===== src/rtl/instr_prefetch_unit.sv =====
// instr_prefetch_unit: instruction fetch stage with a DEPTH-entry prefetch FIFO.
// Streams sequential 32-bit words from a synchronous ROM, tags each with its PC,
// and hands them to the decoder over a valid/ready handshake. A one-cycle
// redirect flushes the queue and the in-flight read, then refetches at a new PC.
// Optional feature: define PREFETCH_BYPASS_EN to forward a response straight to
// the outputs when the FIFO is empty, saving one cycle of latency.
module instr_prefetch_unit #(
  parameter int                    ADDR_WIDTH = 12,
  parameter int                    DEPTH      = 4,
  parameter logic [ADDR_WIDTH-1:0] RESET_PC   = '0
) (
  input  logic                         clk_in,
  input  logic                         rst_in,
  output logic [ADDR_WIDTH-1:0]        instr_addr_out,
  input  logic [31:0]                  instr_in,
  input  logic [ADDR_WIDTH-1:0]        pc_in,
  input  logic                         set_pc_in,
  output logic [31:0]                  instr_out,
  output logic [ADDR_WIDTH-1:0]        instr_pc_out,
  output logic                         instr_valid_out,
  input  logic                         instr_ready_in,
  output logic [$clog2(DEPTH+1)-1:0]   count_out
);

  localparam int PW = $clog2(DEPTH);
  localparam int CW = $clog2(DEPTH+1);

  logic [ADDR_WIDTH-1:0] fetch_pc;
  logic [ADDR_WIDTH-1:0] tag_pc;
  logic                  inflight;

  logic [31:0]           mem_data [DEPTH];
  logic [ADDR_WIDTH-1:0] mem_pc   [DEPTH];
  logic [PW-1:0]         rd_ptr;
  logic [PW-1:0]         wr_ptr;
  logic [CW-1:0]         count;

  logic                  bypass_hit;
  logic                  pop;
  logic                  fifo_pop;
  logic                  push;
  logic                  issue;
  logic [CW:0]           occupancy;

  assign instr_addr_out = fetch_pc;
  assign count_out      = count;

  // Head selection, handshake and issue decision; bypass forwards the response when the FIFO is empty
  always_comb begin
`ifdef PREFETCH_BYPASS_EN
    bypass_hit = inflight && (count == '0);
`else
    bypass_hit = 1'b0;
`endif
    instr_valid_out = (count != '0) || bypass_hit;
    instr_out       = bypass_hit ? instr_in : mem_data[rd_ptr];
    instr_pc_out    = bypass_hit ? tag_pc   : mem_pc[rd_ptr];
    pop             = instr_valid_out && instr_ready_in;
    fifo_pop        = pop && (count != '0);
    push            = inflight && !set_pc_in && !(bypass_hit && instr_ready_in);
    occupancy       = {1'b0, count} + {{CW{1'b0}}, inflight} - {{CW{1'b0}}, pop};
    issue           = !set_pc_in && (occupancy < (CW+1)'(DEPTH));
  end

  // Fetch PC, in-flight flag and tag of the outstanding ROM read
  always_ff @(posedge clk_in or posedge rst_in) begin
    if (rst_in) begin
      fetch_pc <= RESET_PC;
      tag_pc   <= '0;
      inflight <= 1'b0;
    end else if (set_pc_in) begin
      fetch_pc <= pc_in & ~ADDR_WIDTH'(3);
      inflight <= 1'b0;
    end else if (issue) begin
      fetch_pc <= fetch_pc + ADDR_WIDTH'(4);
      tag_pc   <= fetch_pc;
      inflight <= 1'b1;
    end else begin
      inflight <= 1'b0;
    end
  end

  // Prefetch FIFO storage, pointers and occupancy; a redirect empties it
  always_ff @(posedge clk_in or posedge rst_in) begin
    if (rst_in) begin
      rd_ptr <= '0;
      wr_ptr <= '0;
      count  <= '0;
      for (int i = 0; i < DEPTH; i++) begin
        mem_data[i] <= '0;
        mem_pc[i]   <= '0;
      end
    end else if (set_pc_in) begin
      rd_ptr <= '0;
      wr_ptr <= '0;
      count  <= '0;
    end else begin
      if (push) begin
        mem_data[wr_ptr] <= instr_in;
        mem_pc[wr_ptr]   <= tag_pc;
        wr_ptr           <= wr_ptr + PW'(1);
      end
      if (fifo_pop) begin
        rd_ptr <= rd_ptr + PW'(1);
      end
      case ({push, fifo_pop})
        2'b10:   count <= count + CW'(1);
        2'b01:   count <= count - CW'(1);
        default: count <= count;
      endcase
    end
  end

  // The issue rule must never let a response land in a full FIFO
  no_overflow: assert property (@(posedge clk_in) disable iff (rst_in)
    !(push && !fifo_pop && (count == CW'(DEPTH))));

endmodule


===== config.mk =====
export PLATFORM = ihp-sg13g2
export DESIGN_NAME = instr_prefetch_unit
export DESIGN_NICKNAME = d
export VERILOG_FILES = /design/src/rtl/instr_prefetch_unit.sv
export SDC_FILE = /design/constraint.sdc
export NUM_CORES = 1
export LEC_CHECK = 0
export BUFFER_PORTS_ARGS = -buffer_cell sg13g2_buf_4
export CAP_MARGIN = 15
export CORE_MARGIN = 25
export CORE_UTILIZATION = 57
export DETAILED_ROUTE_END_ITERATION = 8
export GPL_TIMING_DRIVEN = 0
export PLACE_DENSITY_LB_ADDON = 0.3
export SYNTH_ARGS = -nofsm -noshare
export SYNTH_HDL_FRONTEND = slang
export SYNTH_SLANG_ARGS = --single-unit

===== constraint.sdc =====
create_clock -name clk_in -period 4.95 [get_ports clk_in]
set_input_delay 0.495 -clock clk_in [delete_from_list [all_inputs] [get_ports clk_in]]
set_output_delay 0.495 -clock clk_in [all_outputs]
set_load 0.02 [all_outputs]

After elaboration in Yosys (flattened, before gate mapping)
Cells that the tools add are included.
{ "classes": {"bitwise_logic": 3, "eq_ne": 2, "n_mux": 22, "n_reduce_logical": 13, "magnitude_cmp": 4, "addsub": 7} }
{ "op_table": {"columns": ["cell", "n"], "rows": [
  ["128-bit bitwise mux", 1],
  ["32-bit two-way mux", 3],
  ["32-bit binary-select mux with 2-bit select", 1],
  ["32-bit demux with 2-bit select", 1],
  ["12-bit two-way mux", 5],
  ["48-bit bitwise mux", 1],
  ["12-bit binary-select mux with 2-bit select", 1],
  ["12-bit demux with 2-bit select", 1],
  ["12-bit by 3-bit adder with 12-bit output (second input constant)", 1],
  ["2-bit two-way mux", 4],
  ["3-bit greater-or-equal comparator (second input constant)", 2],
  ["2-bit inverter with 3-bit output", 2],
  ["3-bit case mux with 2 select lines", 1],
  ["2-bit nonzero test", 3],
  ["3-bit nonzero test", 2],
  ["1-bit logical AND", 5],
  ["2-bit by 1-bit adder with 2-bit output (second input constant)", 2],
  ["3-bit by 1-bit adder with 4-bit output", 1],
  ["4-bit by 3-bit less-than comparator with 1-bit output (second input constant)", 1],
  ["2-bit AND reduction", 2],
  ["4-bit by 1-bit subtractor with 4-bit output", 1],
  ["3-bit by 1-bit adder with 3-bit output (second input constant)", 1],
  ["3-bit by 1-bit less-than comparator with 1-bit output (second input constant)", 1],
  ["3-bit two-way mux", 1],
  ["other kinds (6)", 7]
]} }
{ "totals": {"output_inout_bits": 60, "in_bits": 48, "register_bits": 208} }

Longest topological paths before layout
Gate-level depths: netlist (run 1).
{ "depth": {"word_depth": 7, "ltp_mapped": 7, "mapped_depth_nobuf": 4} }

Least setup slack after synthesis (run 1)
OpenSTA, ideal clock, no wires.
{ "synth_path": {"path_type": "reg2out", "startpoint": "reg rd_ptr[0]", "endpoint": "out instr_out[10]", "required_ns": 4.455, "setup_slack_ns": 3.531, "stages_incl_launch_ff": 4, "t_arrival_ns": 0.924, "cell_sequence": "dfrbpq_1 > buf_1 > buf_2 > mux4_1"} }
{ "synth_between": {"elab_chain_len": 4} }
{ "synth_rtl": {"columns": ["element", "line_no", "text"], "rows": [
  ["start, declared", "34", "logic [PW-1:0] rd_ptr;"],
  ["start signal, assigned", "104", "rd_ptr <= rd_ptr + PW'(1);"],
  ["2-bit inverter with 3-bit output (not written as such)", "56", "instr_out = bypass_hit ? instr_in : mem_data[rd_ptr];"],
  ["32-bit binary-select mux with 2-bit select", "56", null],
  ["32-bit two-way mux (not written as such) (2 in series)", "56", null],
  ["end, declared", "18", "output logic [31:0] instr_out,"]
]} }
Every way passes these cells. The select of a mux whose other input is x is not followed.

Final worst setup path (run 1)
{ "layout_path": {"startpoint": "reg rd_ptr[0]", "endpoint": "out instr_pc_out[9]"} }
{ "layout_between": {"elab_chain_len": 4} }
{ "layout_rtl": {"columns": ["element", "line_no", "text"], "rows": [
  ["2-bit inverter with 3-bit output (not written as such)", "57", "instr_pc_out = bypass_hit ? tag_pc : mem_pc[rd_ptr];"],
  ["12-bit binary-select mux with 2-bit select", "57", null],
  ["12-bit two-way mux (not written as such) (2 in series)", "57", null],
  ["end, declared", "19", "output logic [ADDR_WIDTH-1:0] instr_pc_out,"]
]} }
Every way passes these cells. The select of a mux whose other input is x is not followed.

==> key figures, run 1 <==
Placement
  • Post-DP Area: between 15000 and 20000 µm²
  • HPWL Detailed: between 20000 and 25000 µm
  • Dpl ws: 3010 ps
  • Gpl congestion: around 0.51
  • Number of buffers added on ports: a little over 100

Route
  • Vias per inst: a little under 7
  • Drc violations: 0
  • Top Layer Used: Metal4
  • Vias: between 5k and 6k
  • Total wire length: a little under 30000 µm
  • Metal2 WL: between 15000 and 20000 µm
  • 1st-pass router iterations: 4
  • Detail Route Antenna Nets: 0
  • Drt wl/cell: ~37 µm
  • DR WL Metal3: 12800 µm
  • First DRT Iteration DRCs: 247
  • Metal4 WL: between 600 and 700 µm

Timing
  • Max-fanout violation count: 1
  • RSZ-0062 raised after global routing: false
  • Final setup viols: 0
  • Total negative slack: 0 ps
  • Fin. max-slew vios: 0
  • Hold WS: approximately 290 ps
  • Final Critical Period: between 2000 and 2500 ps
  • Period Utilization, post-route: a little under half
  • Least-Margin Pin Slew: roughly 470 ps
  • Clk_skew: ~5.3 ps
  • Max frequency: around 430 MHz
  • Final WS setup: between 2000 and 3000 ps
  • Slew margin rel.: between 80 and 90%
  • Final Hold Fails: 0

Logic synthesis
  • Synthesis-stage register bit count: roughly 200
  • Register area share after synthesis: around three fifths
  • Netlist cell types: 29
  • Top FF cell, synth: dfrbpq_1
  • Mapped Cells: 568
  • Synth Cell Area: 15900 µm²
  • Avg Inst Size Synth: ~28 µm²
  • Yosys warning count: 1

Global routing
  • Vias in the first global route: between 6k and 7k
  • Largest net degree at the start of global routing: 17
  • Gr usage total: under 10%
  • Number of antenna violations at the first check in global routing: 0
  • GRT overflow: 0
  • Global-route wire length before repair: 45000 µm

CTS
  • Clk sinks: a little under 200
  • CTS Buf Count: between 40 and 50
  • Hold-fix buffers, CTS: 0
  • Clk buf depth: 3
  • Worst skew pair latency: ~370 ps
  • Root Buffer: buf_8
  • CTS tree: done
  • Reg clk slew, reported paths: about 30 ps
  • Setup bufs post-CTS: 0
  • Post-CTS sizing: 0
  • Clock H-tree levels: 5

Setup path
  • Buf/Inv on CP: 4
  • R2r setup slk: around 3300 ps
  • Worst-path cell chain: buf_1 > buf_2 > buf_1 > mux4_1 > buf_4
  • Worst path max stage delay: about 400 ps
  • Worst R2R Path Depth: 8
  • CP startpoint kind: flop
  • Worst EP arrival: around 1800 ps
  • R2R Path Start: inflight
  • Reg-to-reg critical path endpoint: mem_pc[6]
  • CP required: roughly 4500 ps
  • CP dominant cell by count: buf_1
  • CP Class: reg -> out
  • Top Family by Delay on Critical Path: buffers and inverters
  • CP Max Fanout: 8
  • CP Capture Type: primary output
  • Max stage delay cell, worst path: buf_1

Cells and area
  • Commonest non-fill, non-tap cell in the layout: dfrbpq_1
  • Area grow syn2layout: 22.0%
  • FF/Latch Area: 9600 µm²
  • Design area: around 19000 µm²
  • Filler cells: around 1.1k
  • Share of layout cells above drive strength 1: 22.8%
  • Most frequent cells in the layout: dfrbpq_1, mux2_1, buf_4
  • Antenna diodes: 0
  • # nets final: between 800 and 900
  • Multi-input gate area: ~5800 µm²

Die
  • Die width: approximately 220 µm
  • Tapcell Cnt: 0
  • Starting Density: between 50% and 60%
  • Row Count: 43
  • Die Area: between 40000 and 50000 µm²
  • CORE AREA: 27100 µm²
  • Ports: between 100 and 150
  • DIE HEIGHT: between 200 and 250 µm

Power
  • Lkg Pwr: around 650 nW
  • VDD IR-drop max: 2540 µV
  • Power per cell area: 270 nW/µm²

Hold path
  • WHS Path Cells: 3
  • Worst min path class: in -> reg
  • HP Start: pc_in[2]
  • Hold path endpoint: instr_addr_out[2]

Status
  • Violated checks: max-fanout violations
  • Status: finished with violations

Run
  • Max cap viols: 0
==> registers in the layout (all words and copies together), names as in the netlist <==
| name | cells |
|---|---|
| count_out | 3 |
| wr_ptr | 2 |
| instr_addr_out | 10 |
| rd_ptr | 2 |
| tag_pc | 10 |
| inflight | 1 |
| mem_data | 128 |
| mem_pc | 40 |
==> worst reg2reg max path, delay by kind of cell, from the launching register on <==
family / cells / stage delay (ps)
simple gates: 2 / 340
flops: 1 / 210
mux: 1 / 230
buf+inv: 5 / 780
==> worst max-delay path by stage <==
stage | from | endpoint | slack [ps] | depth (start not counted)
after floorplan | rst_in | count_out[0] | 920 | 1
after global routing | rd_ptr[0] | instr_pc_out[9] | 2530 | 5
after global placement | rst_in | instr_addr_out[7] | -60 | 2
final | rd_ptr[0] | instr_pc_out[9] | 2610 | 5
after detailed placement | rd_ptr[0] | instr_pc_out[9] | 3010 | 5
after CTS | rd_ptr[0] | instr_pc_out[9] | 2600 | 5
==> metrics by stage <==
step	utilization (%)	power [mW]	instances
floorplan	-	3.48	571
global placement	64.3	3.80	672
detailed placement	66.0	3.83	738
CTS	71.7	5.26	791
global route	71.7	5.41	791
finish	71.7	5.24	791
==> Yosys cell counts (all sizes together) (2+ instances only) <==
library cell / instances / area, µm²
xor2: 3 / 43.5
nand3: 14 / 127
nand2b: 2 / 18.1
buf: 46 / 472
inv: 7 / 38.1
a22oi: 3 / 32.5
nand3b: 4 / 50.8
nor2: 12 / 90.7
mux2: 178 / 3230
and2: 2 / 18.1
nor2b: 10 / 90.7
nand2: 13 / 94.3
and3: 3 / 38.1
mux4: 42 / 1600
or4: 6 / 87.1
xnor2: 4 / 58.1
dfrbpq: 196 / 9600
o21ai: 12 / 109
nor3: 6 / 54.4
==> metal layers <==
metal | global-route usage, % | up-vias
Metal1 | - | 2729
Metal2 | 20.7 | 2628
Metal3 | 13.1 | 103
Metal4 | 0.147 | 0
Metal5 | 0 | -
==> report_power, final <==
| part | switching, mW | internal, mW |
|---|---|---|
| clock network | 0.468 | 0.962 |
| logic | 0.337 | 0.553 |
| registers | 0.172 | 2.74 |
==> layout make-up <==
type | instances | area share [%]
Sequential cell | 196 | 49.5
Multi-Input combinational cell | 318 | 29.8
Timing Repair Buffer | 167 | 10.0
Clock buffer | 49 | 7.75
Buffer | 46 | 2.43
Inverter | 7 | 0.196
Tie cell | 4 | 0.150
Clock inverter | 4 | 0.112
==> kinds of logic (layout without fill, tap and decap cells) <==
kind of cell              count (synthesis)  after routing  share of synthesized area (%)
other                                     1              4                         0.0456
AOI/OAI and AO/OA                        16             16                          0.980
DFF                                     196            196                           60.3
muxes                                   220            220                           30.4
xor gates and xnor gates                  7              7                          0.639
and+or+nand+nor                          75             75                           4.42
buffers and inverters                    53            273                           3.20
Note: power is estimated with default switching activity, not from simulation.
==> run 2: changes to the inputs <==
Settings changed: ABC_AREA set to 1, CORE_UTILIZATION 57 to 52.
Clock period 4.95 ns to 2.1 ns, I/O delays scaled along.
==> key figures, run 2 <==
Global routing
  • Vias in the first global route: between 8k and 9k
  • Number of antenna violations at the first check in global routing: 0
  • GRT overflow: 0
  • Gr usage total: 10.0%
  • Global-route wire length before repair: just under 60000 µm
  • Largest net degree at the start of global routing: 17

Run
  • Max cap viols: 0

Logic synthesis
  • Top cells by area, synth: dfrbpq_1, nand2_1, o21ai_1
  • Synth area leader: dfrbpq_1
  • Mapped Cells: about 1k
  • Synth Cell Area: about 16000 µm²
  • Register area share after synthesis: 58.7%
  • Synthesis-stage register bit count: 196
  • Count leader, synth: nand2_1
  • Yosys warning count: 1
  • Commonest cells post-synth: nand2_1, dfrbpq_1, o21ai_1, a21oi_1, inv_1
  • Avg Inst Size Synth: roughly 16 µm²
  • Top FF cell, synth: dfrbpq_1
  • Netlist cell types: 26
  • Area share of the largest cell type after synthesis: between 50% and 60%

Route
  • Metal4 WL: around 2000 µm
  • Metal2 WL: about 20000 µm
  • First DRT Iteration DRCs: ~550
  • Total wire length: a little under 40000 µm
  • DR WL Metal3: ~17000 µm
  • 1st-pass router iterations: 5
  • Vias per inst: 6.40
  • Vias: roughly 8.1k
  • Detail Route Antenna Nets: 0
  • Drc violations: 0
  • Drt wl/cell: between 30 and 40 µm

Die
  • Ports: between 100 and 150
  • Row Count: 46
  • CORE AREA: 30700 µm²
  • Tapcell Cnt: 0
  • Starting Density: roughly 53%
  • Die width: 227 µm
  • Die Area: between 50000 and 60000 µm²
  • DIE HEIGHT: 227 µm

Cells and area
  • Biggest register: mem_data
  • Most frequent cells in the layout: nand2_1, dfrbpq_1, o21ai_1
  • # nets final: approximately 1.3k
  • FF/Latch Area: slightly below 10000 µm²
  • Antenna diodes: 0
  • Post-layout util: 65.6%
  • Multi-input gate area: 5680 µm²
  • Largest register FFs: about 130
  • Filler cells: 1542
  • Non-Filler Instances: 1262
  • Share of layout cells above drive strength 1: roughly 17%
  • Area grow syn2layout: 23.1%
  • Top flop regs: mem_data (128), mem_pc (40)
  • Design area: 20100 µm²
  • Commonest non-fill, non-tap cell in the layout: nand2_1

Timing
  • Fin. max-slew vios: 0
  • Final Critical Period: just under 2000 ps
  • Least-Margin Pin Slew: roughly 270 ps
  • Total negative slack: 0 ps
  • Max frequency: between 500 and 600 MHz
  • Final Hold Fails: 0
  • Slew margin rel.: approximately nine tenths
  • Final WS setup: approximately 130 ps
  • Clk_skew: ~8.3 ps
  • RSZ-0062 raised after global routing: false
  • Max-fanout violation count: 1
  • Final setup viols: 0
  • Period Utilization, post-route: 93.7%

Placement
  • HPWL Detailed: between 20000 and 30000 µm
  • Number of buffers added on ports: 101
  • Post-DP Area: roughly 19000 µm²
  • Gpl congestion: 0.506
  • Dpl cells: 1208
  • Dpl ws: between 400 and 500 ps

Status
  • Violated checks: max-fanout violations
  • Status: finished with violations

Setup path
  • CP Capture Type: primary output
  • Worst EP arrival: between 1500 and 2000 ps
  • CP required: 1890 ps
  • Worst R2R Path Depth: 9
  • CP Max Fanout: 8
  • CP startpoint kind: flop
  • CP Class: reg -> out

Hold path
  • WHS Path Cells: 3
  • Worst min path class: in -> reg

CTS
  • Setup bufs post-CTS: 0
  • Root Buffer: buf_8
  • Worst skew pair latency: 380 ps
  • Clk sinks: ~200
  • Clock H-tree levels: 5
  • Clk buf depth: 3
  • CTS Buf Count: 49
  • Reg clk slew, reported paths: roughly 30 ps
  • CTS tree: done

Power
  • VDD IR-drop max: roughly 9000 µV
  • Power per cell area: 616 nW/µm²
  • Lkg Pwr: ~800 nW
==> run 2: worst paths after layout <==
check                           start                 to  slack, ps
setup / recovery            rd_ptr[0]      instr_out[15]        130
hold / removal               pc_in[9]  instr_addr_out[9]         30
setup reg to reg             inflight       mem_data[60]        540
hold reg to reg            mem_pc[19]         mem_pc[19]        290
max in group asynchronous      rst_in       mem_data[42]       1080
min in group asynchronous      rst_in       mem_data[47]        420
==> run 2: final cells by class <==
type / instances / area share (%)
flip-flops and latches: 196 / 47.7
multi-input cells: 665 / 28.2
repair buffers: 203 / 11.1
clock buffers: 49 / 7.47
plain buffers: 78 / 3.51
inverters: 63 / 1.82
tie cells: 4 / 0.144
clock inverters: 4 / 0.108
==> run 2: kinds of logic (layout without fill, tap and decap cells) <==
| kind of cell | Yosys count | after routing | synth area share (%) |
|---|---|---|---|
| AND/OR/NAND/NOR | 342 | 342 | 16.1 |
| AO/OA/AOI/OAI | 319 | 319 | 18.3 |
| flip-flops | 196 | 196 | 58.7 |
| buffers and inverters | 141 | 397 | 6.53 |
| XOR/XNOR | 3 | 3 | 0.266 |
| other | 1 | 4 | 0.0444 |
| multiplexers | 1 | 1 | 0.111 |
==> run 2: what timing repair did <==
item | in CTS | in global routing
hold buffers | 1 | 0
hold endpoints to repair | 1 | 0
setup endpoints to repair | 0 | 32
gates resized for setup | 0 | 7
==> run 2: layer usage <==
metal	track usage, %	vias to the layer above	share of wire (%)
Metal1	-	4002	-
Metal3	15.7	302	44
Metal4	0.433	4	5.2
Metal5	0	-	0.11
Metal2	25.1	3769	51
==> run 2: critical path, cell delays in order, from the launching register on <==
cell	delay, ps
dfrbpq_1	160
buf_1	100
inv_1	110
buf_2	120
buf_2	140
buf_1	140
buf_1	220
nand2_1	90
a22oi_1	150
buf_4	150
==> run 2: power breakdown <==
group / internal [mW] / switching [mW]
Sequential: 6.49 / 0.360
Clock: 2.27 / 1.13
Combinational: 0.903 / 1.26
Total: 9.66 / 2.76
==> run 2: metrics by stage <==
stage,total power [mW],hold slack (ps)
floorplan,8.03,267
global placement,8.87,276
detailed placement,9.02,281
CTS,12.4,0.352
global route,12.9,7.70
finish,12.4,31.4
